### src/rtl/dsp_stream_pkg.sv
// Shared constants for the DSP stream stages.
// DECIM_TLAST_EN (frame tlast on the decimator) is left undefined by default.
package dsp_stream_pkg;

    localparam int unsigned DW_DEFAULT = 16;
    localparam int unsigned RW_DEFAULT = 16;
    localparam int unsigned RATE_MIN   = 1;

    // Counter width for a modulo-n counter, never narrower than one bit.
    function automatic int unsigned cnt_width(input int unsigned n);
        return (n > 1) ? $clog2(n) : 1;
    endfunction

endpackage

### src/rtl/axis_out_reg.sv
// Single-entry registered AXI-Stream output slot; a new word may load on the
// same edge the held word is taken, so full throughput needs no skid buffer.
module axis_out_reg
    import dsp_stream_pkg::*;
#(
    parameter int unsigned W = DW_DEFAULT
) (
    input  logic         clk,
    input  logic         reset,
    input  logic         ce,
    input  logic         i_load,
    input  logic [W-1:0] i_data,
    input  logic         i_ready,
    output logic         o_in_ready,
    output logic         o_emit,
    output logic [W-1:0] o_data,
    output logic         o_valid
);

    logic [W-1:0] r_data;
    logic         r_valid;

    assign o_in_ready = ce & (~r_valid | i_ready);
    assign o_emit     = ce & r_valid & i_ready;
    assign o_data     = r_data;
    assign o_valid    = r_valid;

    always_ff @(posedge clk) begin
        if (reset) begin
            r_data  <= '0;
            r_valid <= 1'b0;
        end else if (ce) begin
            if (i_load) begin
                r_data  <= i_data;
                r_valid <= 1'b1;
            end else if (o_emit) begin
                r_valid <= 1'b0;
            end
        end
    end

endmodule

### src/rtl/stream_decimator.sv
// Keeps the first of every max(rate,1) accepted samples; bypass when enable=0.
// Define DECIM_TLAST_EN to add tlast_m marking every FRAME_LEN-th output.
module stream_decimator
    import dsp_stream_pkg::*;
#(
    parameter int unsigned DW        = DW_DEFAULT,
    parameter int unsigned RW        = RW_DEFAULT,
    parameter int unsigned FRAME_LEN = 1024
) (
    input  logic          clk,
    input  logic          reset,
    input  logic          ce,
    input  logic          enable,
    input  logic [RW-1:0] rate,
    input  logic [DW-1:0] tdata_s,
    input  logic          tvalid_s,
    output logic          tready_s,
    output logic [DW-1:0] tdata_m,
    output logic          tvalid_m,
`ifdef DECIM_TLAST_EN
    output logic          tlast_m,
`endif
    input  logic          tready_m
);

`ifdef DECIM_TLAST_EN
    localparam int unsigned PW = DW + 1;
`else
    localparam int unsigned PW = DW;
`endif

    logic          w_in_ready;
    logic          w_accept;
    logic          w_keep;
    logic          w_emit;
    logic          w_phase_zero;
    logic [RW-1:0] w_rate_in;
    logic [RW-1:0] w_eff_rate;
    logic [RW-1:0] w_phase_d;
    logic [RW-1:0] w_rate_d;
    logic [RW-1:0] r_phase;
    logic [RW-1:0] r_rate_q;
    logic [PW-1:0] w_slot_in;
    logic [PW-1:0] w_slot_out;

    assign tready_s     = w_in_ready;
    assign w_accept     = ce & tvalid_s & w_in_ready;
    assign w_rate_in    = (rate < RW'(RATE_MIN)) ? RW'(RATE_MIN) : rate;
    assign w_phase_zero = (r_phase == '0);
    // A period boundary picks up the live rate so the wrap compares against it.
    assign w_eff_rate   = w_phase_zero ? w_rate_in : r_rate_q;
    assign w_keep       = w_accept & (~enable | w_phase_zero);

    always_comb begin
        w_phase_d = r_phase;
        w_rate_d  = r_rate_q;
        if (!enable) begin
            w_phase_d = '0;
            w_rate_d  = w_rate_in;
        end else if (w_accept) begin
            if (w_phase_zero) begin
                w_rate_d = w_rate_in;
            end
            w_phase_d = (r_phase == w_eff_rate - RW'(1)) ? '0 : r_phase + RW'(1);
        end
    end

    always_ff @(posedge clk) begin
        if (reset) begin
            r_phase  <= '0;
            r_rate_q <= RW'(RATE_MIN);
        end else if (ce) begin
            r_phase  <= w_phase_d;
            r_rate_q <= w_rate_d;
        end
    end

`ifdef DECIM_TLAST_EN
    localparam int unsigned FW = cnt_width(FRAME_LEN);

    logic [FW-1:0] r_frame_cnt;
    logic [FW-1:0] w_frame_next;
    logic [FW-1:0] w_pos;
    logic          r_enable_q;
    logic          w_last;

    assign w_frame_next = (r_frame_cnt == FW'(FRAME_LEN - 1)) ? '0 : r_frame_cnt + FW'(1);
    // A load only happens into an empty slot or alongside an emit, so the
    // loaded word's frame position is the emit count after this edge.
    assign w_pos        = w_emit ? w_frame_next : r_frame_cnt;
    assign w_last       = (w_pos == FW'(FRAME_LEN - 1));
    assign w_slot_in    = {w_last, tdata_s};
    assign tlast_m      = w_slot_out[DW];
    assign tdata_m      = w_slot_out[DW-1:0];

    always_ff @(posedge clk) begin
        if (reset) begin
            r_frame_cnt <= '0;
            r_enable_q  <= 1'b0;
        end else if (ce) begin
            r_enable_q <= enable;
            if (r_enable_q & ~enable) begin
                r_frame_cnt <= '0;
            end else if (w_emit) begin
                r_frame_cnt <= w_frame_next;
            end
        end
    end
`else
    assign w_slot_in = tdata_s;
    assign tdata_m   = w_slot_out;
`endif

    axis_out_reg #(
        .W(PW)
    ) u_out_reg (
        .clk       (clk),
        .reset     (reset),
        .ce        (ce),
        .i_load    (w_keep),
        .i_data    (w_slot_in),
        .i_ready   (tready_m),
        .o_in_ready(w_in_ready),
        .o_emit    (w_emit),
        .o_data    (w_slot_out),
        .o_valid   (tvalid_m)
    );

endmodule

### config.mk
export PLATFORM = asap7
export DESIGN_NAME = stream_decimator
export DESIGN_NICKNAME = d
export VERILOG_FILES = /design/src/rtl/dsp_stream_pkg.sv /design/src/rtl/axis_out_reg.sv /design/src/rtl/stream_decimator.sv
export SDC_FILE = /design/constraint.sdc
export NUM_CORES = 1
export LEC_CHECK = 0
export CAP_MARGIN = 15
export CELL_PAD_IN_SITES_DETAIL_PLACEMENT = 1
export CELL_PAD_IN_SITES_GLOBAL_PLACEMENT = 1
export CORE_MARGIN = 1
export CORE_UTILIZATION = 49
export CORNER = BC
export CTS_CLUSTER_SIZE = 14
export DETAILED_ROUTE_END_ITERATION = 6
export DONT_BUFFER_PORTS = 1
export PLACE_DENSITY = 0.93
export SYNTH_ARGS = -nofsm -noshare
export SYNTH_HDL_FRONTEND = slang
export SYNTH_SLANG_ARGS = --single-unit
### constraint.sdc
# times in ps, capacitances in fF
create_clock -name clk -period 470 [get_ports clk]
set_clock_uncertainty 15 [all_clocks]
set_input_delay 70.5 -clock clk [delete_from_list [all_inputs] [get_ports clk]]
set_output_delay 70.5 -clock clk [all_outputs]
set_load 0.5 [all_outputs]
==> impl_metrics.csv, run 1 <==
group,metric,value,unit
run_status,outcome,"finished, final reports clean",
clock_tree,cts_buffers,5,
synth,yosysWarningCount,1,
clock_tree,cts_setup_buffers,0,
drt,drtPass1Iterations,4,
cells_and_area,fill_cells,677,
synth,syn_area,47.87,um2
worst_setup_path,rrSetupSlack,22,ps
drt,via_count,3663,
worst_setup_path,startpoint_type,"flop",
timing,finalSetupTns,0,ps
global_route,grt_pass1_wl,1.712,mm
timing,rsz0062_at_grt,"false",
cells_and_area,post-route-cell-area,49.64,um2
drt,final_antenna_net_count,0,
clock_tree,cts_root_buf,"BUFx2",
cells_and_area,final_util,0.5197,
worst_setup_path,crit_path_max_fanout,22,
timing,fin_crit,448.2,ps
floorplan,dieArea,141.2,um2
power_and_ir_drop,switching_power,0.1094,mW
timing,slew_violations,0,
global_route,grt_max_degree,36,
clock_tree,cts_tree,"done",
cells_and_area,syn_to_final_growth,3.716,%
power_and_ir_drop,leakagePower,32.22,nW
timing,fmax,2231,MHz
power_and_ir_drop,switching_share,0.3211,
power_and_ir_drop,power_density,6860,nW/um2
drt,drt_wl_total,1.087,mm
worst_setup_path,critPathCaptureType,"flop",
floorplan,initial_utilization,0.5011,
global_route,grt_usage,0.09480,
placed_design,place.detailed.hpwl,842.2,um
power_and_ir_drop,comb_power_share,0.237,
clock_tree,htree_levels,2,
floorplan,core_area,95.53,um2
timing,setup_viol,0,
clock_tree,hold_buffers,0,
cells_and_area,final_nets,443,
worst_setup_path,critPathArrivalTime,478,ps
drt,avgRoutedWirePerCell,2.274,um
timing,finalHoldViolCount,0,
drt,drtIter0Drc,76,
worst_setup_path,crit_type,"flop to flop",
worst_setup_path,crit_required,500,ps
timing,worst_slew_pin_slew,109.0,ps
global_route,grt_overflow_total,0,
floorplan,rows,36,
clock_tree,cts_buffer_depth,2,
cells_and_area,final_cell_mix,"INVx1, DFFHQNx1, NAND2x1, OA211x2, OR2x2",
cells_and_area,antenna_cells,0,
floorplan,io_pins,56,
synth,ys_seq_area_frac,0.2985,
synth,netlist_instances,410,
synth,ys_types,33,
clock_tree,clk_latency,46,ps
synth,syn-num-nets,448,
synth,ys_ff_latch,49,
power_and_ir_drop,power,0.3405,mW
floorplan,die_w,11.88,um
power_and_ir_drop,p_clk_frac,0.249,
timing,max_slew_margin,0.6593,
cells_and_area,final_common_cell,"INVx1",
power_and_ir_drop,seq_power_share,0.514,
placed_design,gp_congestion,0.6042,
clock_tree,clkTransAtPathRegs,39,ps
job,drv_cap,0,
clock_tree,ctsResizeCount,0,
synth,syn-mean-instance-area,0.1167,um2
cells_and_area,drive_gt1_frac,0.3202,
clock_tree,clock-sinks,49,
power_and_ir_drop,p_int,0.2312,mW
drt,viasPerCell,7.663,
timing,fin_crit_sh,0.9536,
power_and_ir_drop,peakVddDrop,1.951,mV
drt,remaining_drc_errors,0,
placed_design,io_buffers,0,
placed_design,postPlaceCellArea,48.84,um2
floorplan,die_h,11.88,um
global_route,grt_pass1_vias,3582,
hold_path,hp-class,"input port to flop",
-- per-layer routing --
layer | up-vias | GRT usage | routed length, um
M7 | - | 0 | 0
M6 | 0 | 0 | 0
M5 | 0 | 0.02606 | 51
M4 | 47 | 0.03326 | 112
M3 | 237 | 0.2041 | 548
M2 | 1973 | 0.1966 | 374
M1 | 1406 | - | -
-- synth_stat cells, drive strengths merged --
master / n / area (um2)
NAND3: 3 / 0.4811
OA21: 21 / 2.143
OR4: 20 / 2.041
AND5: 5 / 0.5832
AOI21: 6 / 0.6998
DFFHQN: 49 / 14.29
OA31: 1 / 0.2187
AO22: 2 / 0.2770
XOR2: 1 / 0.1604
BUF: 22 / 1.910
AND4: 11 / 1.137
AND3: 10 / 0.8748
OR5: 6 / 0.6998
OA211: 35 / 4.082
OAI21: 2 / 0.2333
OR3: 19 / 1.677
AO221: 1 / 0.1458
AO32: 9 / 1.050
OR2: 23 / 2.012
NAND2: 46 / 4.082
AND2: 8 / 0.6998
AO21: 13 / 1.137
INV: 69 / 3.018
NOR2: 4 / 0.3499
XNOR2: 20 / 3.222
NOR3: 4 / 0.6415
-- sequential cells by signal, indices dropped and copies added, names as in the netlist --
signal             cells
r_phase               16
r_rate_q              16
u_out_reg.o_data      16
u_out_reg.o_valid      1
-- cells by family (layout without fill, tap and decap cells) --
family / count (synthesis) / in the layout / synth area share
DFF: 49 / 49 / 0.2985
AOI/OAI and AO/OA: 90 / 90 / 0.2087
buffers and inverters: 91 / 87 / 0.1030
and+or+nand+nor: 159 / 159 / 0.3192
xor gates and xnor gates: 21 / 21 / 0.07067
-- final cells by class --
cell class | count | area (um2) | share of cell area
clock inverter | 3 | 0.3645 | 0.007342
inverter | 69 | 3.018 | 0.06079
timing repair buffer | 10 | 0.8602 | 0.01733
clock buffer | 5 | 0.3645 | 0.007342
multi-input combinational | 270 | 28.65 | 0.5771
tap | 72 | 2.100 | 0.04229
sequential | 49 | 14.29 | 0.2878
-- through the flow --
| step | hold WS [ps] | setup slack, ps | instances |
|---|---|---|---|
| 3_3_place_gp | 33.29 | 35.21 | 469 |
| 4_1_cts | 0.5732 | 27.83 | 477 |
| 3_5_place_dp | 33.67 | 26.47 | 469 |
| 6_report | 10.40 | 21.81 | 478 |
| 5_1_grt | 4.718 | 10.97 | 478 |
| 2_1_floorplan | 31.96 | 59.83 | 410 |
-- power groups by stage --
| stage | registers, mW | logic (mW) | clock network (mW) |
|---|---|---|---|
| CTS | 0.175 | 0.0805 | 0.0844 |
| global placement | 0.181 | 0.0784 | 0 |
| global route | 0.176 | 0.0841 | 0.0892 |
| finish | 0.175 | 0.0807 | 0.0847 |
| floorplan | 0.180 | 0.0759 | 0 |
| detailed placement | 0.181 | 0.0801 | 0 |
-- final timing paths --
check / from / to / cells past startpoint
setup / recovery: r_phase[12]$_SDFFE_PP0P_ / r_phase[14]$_SDFFE_PP0P_ / 11
hold / removal: reset / r_rate_q[0]$_SDFFE_PP1P_ / 1
setup reg to reg: r_phase[12]$_SDFFE_PP0P_ / r_phase[14]$_SDFFE_PP0P_ / 11
hold reg to reg: u_out_reg.o_valid$_SDFFE_PP0P_ / u_out_reg.o_valid$_SDFFE_PP0P_ / 2
-- worst max-delay path, cell delays in order (launching register included) --
cell	delay, ps
DFFHQNx1	58
AND4x1	31
AND4x2	53
NAND2x1	20
AND2x2	25
OR4x1	51
OR3x1	32
XNOR2x2	18
OR5x1	36
OR5x1	34
OA211x2	36
AO32x1	26
No activity file was read; power rests on OpenSTA's default activity.
==> inputs of run 2 (changes only) <==
--- a/config.mk
+++ b/config.mk
@@ -9,12 +9,14 @@
 export CELL_PAD_IN_SITES_DETAIL_PLACEMENT = 1
 export CELL_PAD_IN_SITES_GLOBAL_PLACEMENT = 1
 export CORE_MARGIN = 1
-export CORE_UTILIZATION = 49
+export CORE_UTILIZATION = 30
 export CORNER = BC
 export CTS_CLUSTER_SIZE = 14
 export DETAILED_ROUTE_END_ITERATION = 6
 export DONT_BUFFER_PORTS = 1
-export PLACE_DENSITY = 0.93
+export PLACE_DENSITY = 0.68
 export SYNTH_ARGS = -nofsm -noshare
 export SYNTH_HDL_FRONTEND = slang
+export SYNTH_HIERARCHICAL = 1
+export SYNTH_MINIMUM_KEEP_SIZE = 0
 export SYNTH_SLANG_ARGS = --single-unit
==> constraint.sdc (replaced) <==
# times in ps, capacitances in fF
create_clock -name clk -period 400 [get_ports clk]
set_clock_uncertainty 15 [all_clocks]
set_input_delay 60 -clock clk [delete_from_list [all_inputs] [get_ports clk]]
set_output_delay 60 -clock clk [all_outputs]
set_load 0.5 [all_outputs]
==> impl_metrics.csv, run 2 <==
group,metric,value,unit
run_status,outcome,"finished, final reports clean",
drt,drt_wl_total,1.351,mm
timing,finalHoldViolCount,0,
hold_path,hp-class,"input port to flop",
global_route,grt_max_degree,39,
clock_tree,clk_latency,47,ps
hold_path,hold_depth,1,
timing,fin_crit,386.9,ps
clock_tree,cts_buffers,5,
synth,netlist_instances,492,
timing,rsz0062_at_grt,"false",
drt,highest_layer,"M5",
power_and_ir_drop,power_density,6592,nW/um2
drt,viasPerCell,7.227,
worst_setup_path,r2r_start,"r_phase[14]$_SDFFE_PP0P_",
floorplan,core_area,190.4,um2
cells_and_area,antenna_cells,0,
worst_setup_path,crit_path_max_fanout,11,
worst_setup_path,reg2regPathDepth,10,
timing,worst_slew_pin_slew,132.1,ps
timing,fmax,2585,MHz
synth,syn-mean-instance-area,0.1172,um2
global_route,grt_usage,0.06699,
global_route,grt_overflow_total,0,
drt,drtPass1Iterations,3,
clock_tree,cts_root_buf,"BUFx4",
timing,fin_crit_sh,0.9671,
cells_and_area,instances_no_fill,596,
worst_setup_path,rrSetupSlack,13,ps
power_and_ir_drop,leakagePower,40.01,nW
cells_and_area,final_util,0.3169,
cells_and_area,final_nets,531,
worst_setup_path,cp_slowest_cell,"DFFHQNx1",
timing,setup_viol,0,
timing,finalSetupTns,0,ps
placed_design,gp_congestion,0.5490,
worst_setup_path,crit_type,"flop to flop",
worst_setup_path,critPathArrivalTime,418,ps
drt,wl_m4,84,um
worst_setup_path,rr_endpoint,"r_phase[6]$_SDFFE_PP0P_",
floorplan,rows,51,
drt,via_count,4307,
clock_tree,cts_buffer_depth,2,
power_and_ir_drop,peakVddDrop,1.785,mV
floorplan,dieArea,251.6,um2
global_route,grt_pass1_vias,4280,
drt,final_antenna_net_count,0,
clock_tree,htree_levels,2,
floorplan,io_pins,56,
placed_design,place.detailed.hpwl,1.045,mm
cells_and_area,drive_gt1_frac,0.3340,
worst_setup_path,max_stage_delay,46,ps
drt,wl_m2,533,um
clock_tree,clkTransAtPathRegs,25,ps
timing,slew_violations,0,
hold_path,min_from,"rate[12]",
floorplan,initial_utilization,0.3028,
timing,max_slew_margin,0.5873,
placed_design,place_inst,586,
cells_and_area,final_common_cell,"INVx1",
clock_tree,clock-sinks,49,
worst_setup_path,critPathCaptureType,"flop",
drt,drtIter0Drc,52,
synth,syn-num-nets,530,
worst_setup_path,startpoint_type,"flop",
drt,remaining_drc_errors,0,
hold_path,min_to,"r_rate_q[12]$_SDFFE_PP0P_",
floorplan,die_w,15.86,um
worst_setup_path,crit_required,431,ps
cells_and_area,final_cell_mix,"INVx1, DFFHQNx1, OA21x2, NAND2x1, NOR2x1",
synth,yosysWarningCount,33,
drt,wl_m3,695,um
placed_design,io_buffers,0,
cells_and_area,syn_to_final_growth,4.654,%
floorplan,die_h,15.86,um
job,drv_cap,0,
drt,avgRoutedWirePerCell,2.267,um
synth,syn_area,57.65,um2
clock_tree,ctsResizeCount,0,
worst_setup_path,crit_chain,"AND4x1 -> AND4x2 -> AND2x2 -> OA22x2 -> AND3x1 -> AO21x1 -> XNOR2x2 -> OR5x1 -> OA211x2 -> AO221x1",
clock_tree,cts_tree,"done",
global_route,grt_pass1_wl,2.154,mm
[run 2: worst max-delay path by stage]
stage,startpoint,endpoint,slack [ps],cells after the start
global route,r_phase[14]$_SDFFE_PP0P_,r_phase[6]$_SDFFE_PP0P_,3,10
global placement,rate[14],r_phase[10]$_SDFFE_PP0P_,17,11
finish,r_phase[14]$_SDFFE_PP0P_,r_phase[6]$_SDFFE_PP0P_,13,10
detailed placement,rate[14],r_phase[10]$_SDFFE_PP0P_,14,11
floorplan,r_phase[9]$_SDFFE_PP0P_,r_phase[11]$_SDFFE_PP0P_,23,13
CTS,r_phase[12]$_SDFFE_PP0P_,r_phase[6]$_SDFFE_PP0P_,18,10
[run 2: cell type report]
type | instances | area, um2
flip-flops and latches | 49 | 14.29
repair buffers | 26 | 2.420
multi-input cells | 345 | 36.67
clock buffers | 5 | 0.5103
inverters | 66 | 2.887
well taps | 102 | 2.974
clock inverters | 3 | 0.5832
fillers | 1116 | 130.0
[run 2: power breakdown]
part,switching (mW),internal (mW)
clock,0.0766,0.0385
combinational,0.0437,0.0405
sequential,0.00604,0.192
total,0.126,0.271
[run 2: layer usage]
layer  track usage  vias up
M5         0.01553        0
M2          0.1430     2389
M4         0.01940       31
M3          0.1450      170
M6               0        0
M7               0        -
M1               -     1717
[run 2: per-stage QoR]
| stage | hold slack, ps | setup slack, ps | power (mW) | area [um2] |
|---|---|---|---|---|
| after floorplan | 30.42 | 23.32 | 0.2890 | 57.65 |
| after global placement | 34.18 | 17.10 | 0.2873 | 58.83 |
| after detailed placement | 34.37 | 13.50 | 0.2892 | 59.09 |
| after CTS | 3.780 | 17.85 | 0.3997 | 60.33 |
| after global routing | 2.290 | 2.968 | 0.4092 | 60.33 |
| final | 4.703 | 13.14 | 0.3977 | 60.33 |
[run 2: critical path: cells and delay by family (launching register included)]
| family | cells | cell delay (ps) |
|---|---|---|
| AOI/OAI and AO/OA | 4 | 118 |
| xor gates and xnor gates | 1 | 26 |
| and+or+nand+nor | 5 | 176 |
| DFF | 1 | 46 |
[run 2: what timing repair did]
action,4_1_cts,5_1_grt
endpoints found under the hold margin,2,0
hold buffers,2,0
setup buffers,0,0
==> inputs of run 3 (changes only) <==
--- a/config.mk
+++ b/config.mk
@@ -5,7 +5,6 @@
 export SDC_FILE = /design/constraint.sdc
 export NUM_CORES = 1
 export LEC_CHECK = 0
-export CAP_MARGIN = 15
 export CELL_PAD_IN_SITES_DETAIL_PLACEMENT = 1
 export CELL_PAD_IN_SITES_GLOBAL_PLACEMENT = 1
 export CORE_MARGIN = 1
@@ -15,8 +14,10 @@
 export DETAILED_ROUTE_END_ITERATION = 6
 export DONT_BUFFER_PORTS = 1
 export PLACE_DENSITY = 0.68
+export RECOVER_POWER = 25
 export SYNTH_ARGS = -nofsm -noshare
 export SYNTH_HDL_FRONTEND = slang
 export SYNTH_HIERARCHICAL = 1
 export SYNTH_MINIMUM_KEEP_SIZE = 0
 export SYNTH_SLANG_ARGS = --single-unit
+export TNS_END_PERCENT = 20
==> impl_metrics.csv, run 3 (synthesis gave the netlist of run 2 again) <==
group,metric,value,unit
worst_setup_path,cp_slowest_cell,"DFFHQNx1",
drt,via_count,4337,
global_route,grt_pass1_vias,4294,
power_and_ir_drop,p_int,0.2706,mW
power_and_ir_drop,power_density,6538,nW/um2
global_route,grt_usage,0.06646,
hold_path,min_from,"rate[8]",
drt,drt_wl_total,1.350,mm
power_and_ir_drop,switching_share,0.3160,
cells_and_area,final_cell_mix,"INVx1, DFFHQNx1, OA21x2, NAND2x1, NOR2x1",
hold_path,hold_depth,1,
timing,slew_violations,0,
clock_tree,clock-sinks,49,
worst_setup_path,path_delay_family,"simple AND/OR/NAND/NOR gates",
placed_design,io_buffers,0,
floorplan,dieArea,251.6,um2
worst_setup_path,r2r_start,"r_phase[14]$_SDFFE_PP0P_",
floorplan,die_h,15.86,um
timing,finalHoldViolCount,0,
worst_setup_path,crit_chain,"AND4x1 -> AND4x2 -> AND2x2 -> OA22x2 -> AND3x1 -> AO21x1 -> XNOR2x2 -> OR5x1 -> OA211x2 -> AO221x1",
placed_design,place_worst_setup_slack,13.33,ps
worst_setup_path,critPathArrivalTime,416,ps
power_and_ir_drop,peakVddDrop,1.766,mV
hold_path,hp-class,"input port to flop",
drt,drtIter0Drc,54,
timing,fin_crit,384.9,ps
cells_and_area,final_util,0.3179,
cells_and_area,final_nets,531,
job,drv_cap,0,
clock_tree,cts_setup_buffers,0,
worst_setup_path,startpoint_type,"flop",
cells_and_area,final_common_cell,"INVx1",
worst_setup_path,crit_path_max_fanout,11,
cells_and_area,syn_to_final_growth,4.958,%
cells_and_area,fill_cells,1106,
clock_tree,cts_tree,"done",
floorplan,core_area,190.4,um2
worst_setup_path,crit_required,431,ps
clock_tree,cts_buffers,5,
worst_setup_path,max_stage_delay,46,ps
floorplan,die_w,15.86,um
timing,fin_crit_sh,0.9622,
drt,viasPerCell,7.277,
timing,worst_slack,15.10,ps
timing,fmax,2598,MHz
floorplan,initial_utilization,0.3028,
power_and_ir_drop,leakagePower,39.99,nW
cells_and_area,drive_gt1_frac,0.3340,
placed_design,gp_congestion,0.5490,
power_and_ir_drop,seq_power_share,0.501,
clock_tree,cts_root_buf,"BUFx4",
clock_tree,clkTransAtPathRegs,25,ps
drt,drtPass1Iterations,4,
worst_setup_path,critPathCaptureType,"flop",
worst_setup_path,worst-path-buf-inv,0,
worst_setup_path,rrSetupSlack,15,ps
timing,setup_viol,0,
floorplan,rows,51,
power_and_ir_drop,comb_power_share,0.213,
timing,worst_slew_pin_slew,129.4,ps
run_status,outcome,"finished, final reports clean",
drt,final_antenna_net_count,0,
worst_setup_path,reg2regPathDepth,10,
worst_setup_path,crit_type,"flop to flop",
clock_tree,htree_levels,2,
drt,avgRoutedWirePerCell,2.265,um
power_and_ir_drop,p_clk_frac,0.286,
hold_path,min_to,"r_rate_q[8]$_SDFFE_PP0P_",
worst_setup_path,rr_endpoint,"r_phase[6]$_SDFFE_PP0P_",
cells_and_area,antenna_cells,0,
power_and_ir_drop,switching_power,0.1250,mW
timing,max_slew_margin,0.5958,
global_route,grt_overflow_total,0,
clock_tree,cts_buffer_depth,2,
placed_design,place.detailed.hpwl,1.043,mm
drt,remaining_drc_errors,0,
floorplan,io_pins,56,
timing,rsz0062_at_grt,"false",
clock_tree,clk_latency,48,ps
global_route,grt_pass1_wl,2.136,mm
timing,finalSetupTns,0,ps
global_route,grt_max_degree,39,
-- run 3: how the worst max path moves through the flow --
| stage | from | to | slack (ps) | depth (start not counted) |
|---|---|---|---|---|
| 2_1_floorplan | r_phase[9]$_SDFFE_PP0P_ | r_phase[11]$_SDFFE_PP0P_ | 23 | 13 |
| 3_3_place_gp | rate[14] | r_phase[10]$_SDFFE_PP0P_ | 17 | 11 |
| 3_5_place_dp | rate[14] | r_phase[10]$_SDFFE_PP0P_ | 13 | 11 |
| 4_1_cts | r_phase[12]$_SDFFE_PP0P_ | r_phase[6]$_SDFFE_PP0P_ | 19 | 10 |
| 5_1_grt | r_phase[14]$_SDFFE_PP0P_ | r_phase[4]$_SDFFE_PP0P_ | 5 | 10 |
| 6_report | r_phase[14]$_SDFFE_PP0P_ | r_phase[6]$_SDFFE_PP0P_ | 15 | 10 |
-- run 3: layout make-up --
class	instances	area, um2	area share
flip-flops and latches	49	14.29	0.2361
well taps	102	2.974	0.04916
clock inverters	3	0.7582	0.01253
repair buffers	26	2.420	0.04000
clock buffers	5	0.5103	0.008434
inverters	66	2.887	0.04771
multi-input cells	345	36.67	0.6060
-- run 3: per-layer routing --
metal / track usage / wire length [um]
M7: 0 / 0
M6: 0 / 0
M5: 0.01586 / 38
M4: 0.02210 / 100
M3: 0.1450 / 694
M2: 0.1375 / 516
-- run 3: what timing repair did --
item,in CTS,in global routing
hold endpoints to repair,2,0
resized for setup,0,0
hold buffers,2,0
-- run 3: through the flow --
step                      area (um2)  hold slack, ps  cells  power (mW)
after floorplan                57.65           30.42    492      0.2890
after global placement         58.83           34.18    585      0.2873
after detailed placement       59.09           34.54    586      0.2891
after CTS                      60.51           3.903    596      0.3975
after global routing           60.51           2.345    596      0.4070
final                          60.51           4.546    596      0.3956
-- run 3: power groups by stage --
stage,clock network (mW),registers (mW),logic [mW]
3_5_place_dp,0,0.206,0.0833
2_1_floorplan,0,0.205,0.0839
5_1_grt,0.120,0.199,0.0879
4_1_cts,0.115,0.198,0.0843
3_3_place_gp,0,0.206,0.0817
6_report,0.113,0.198,0.0841
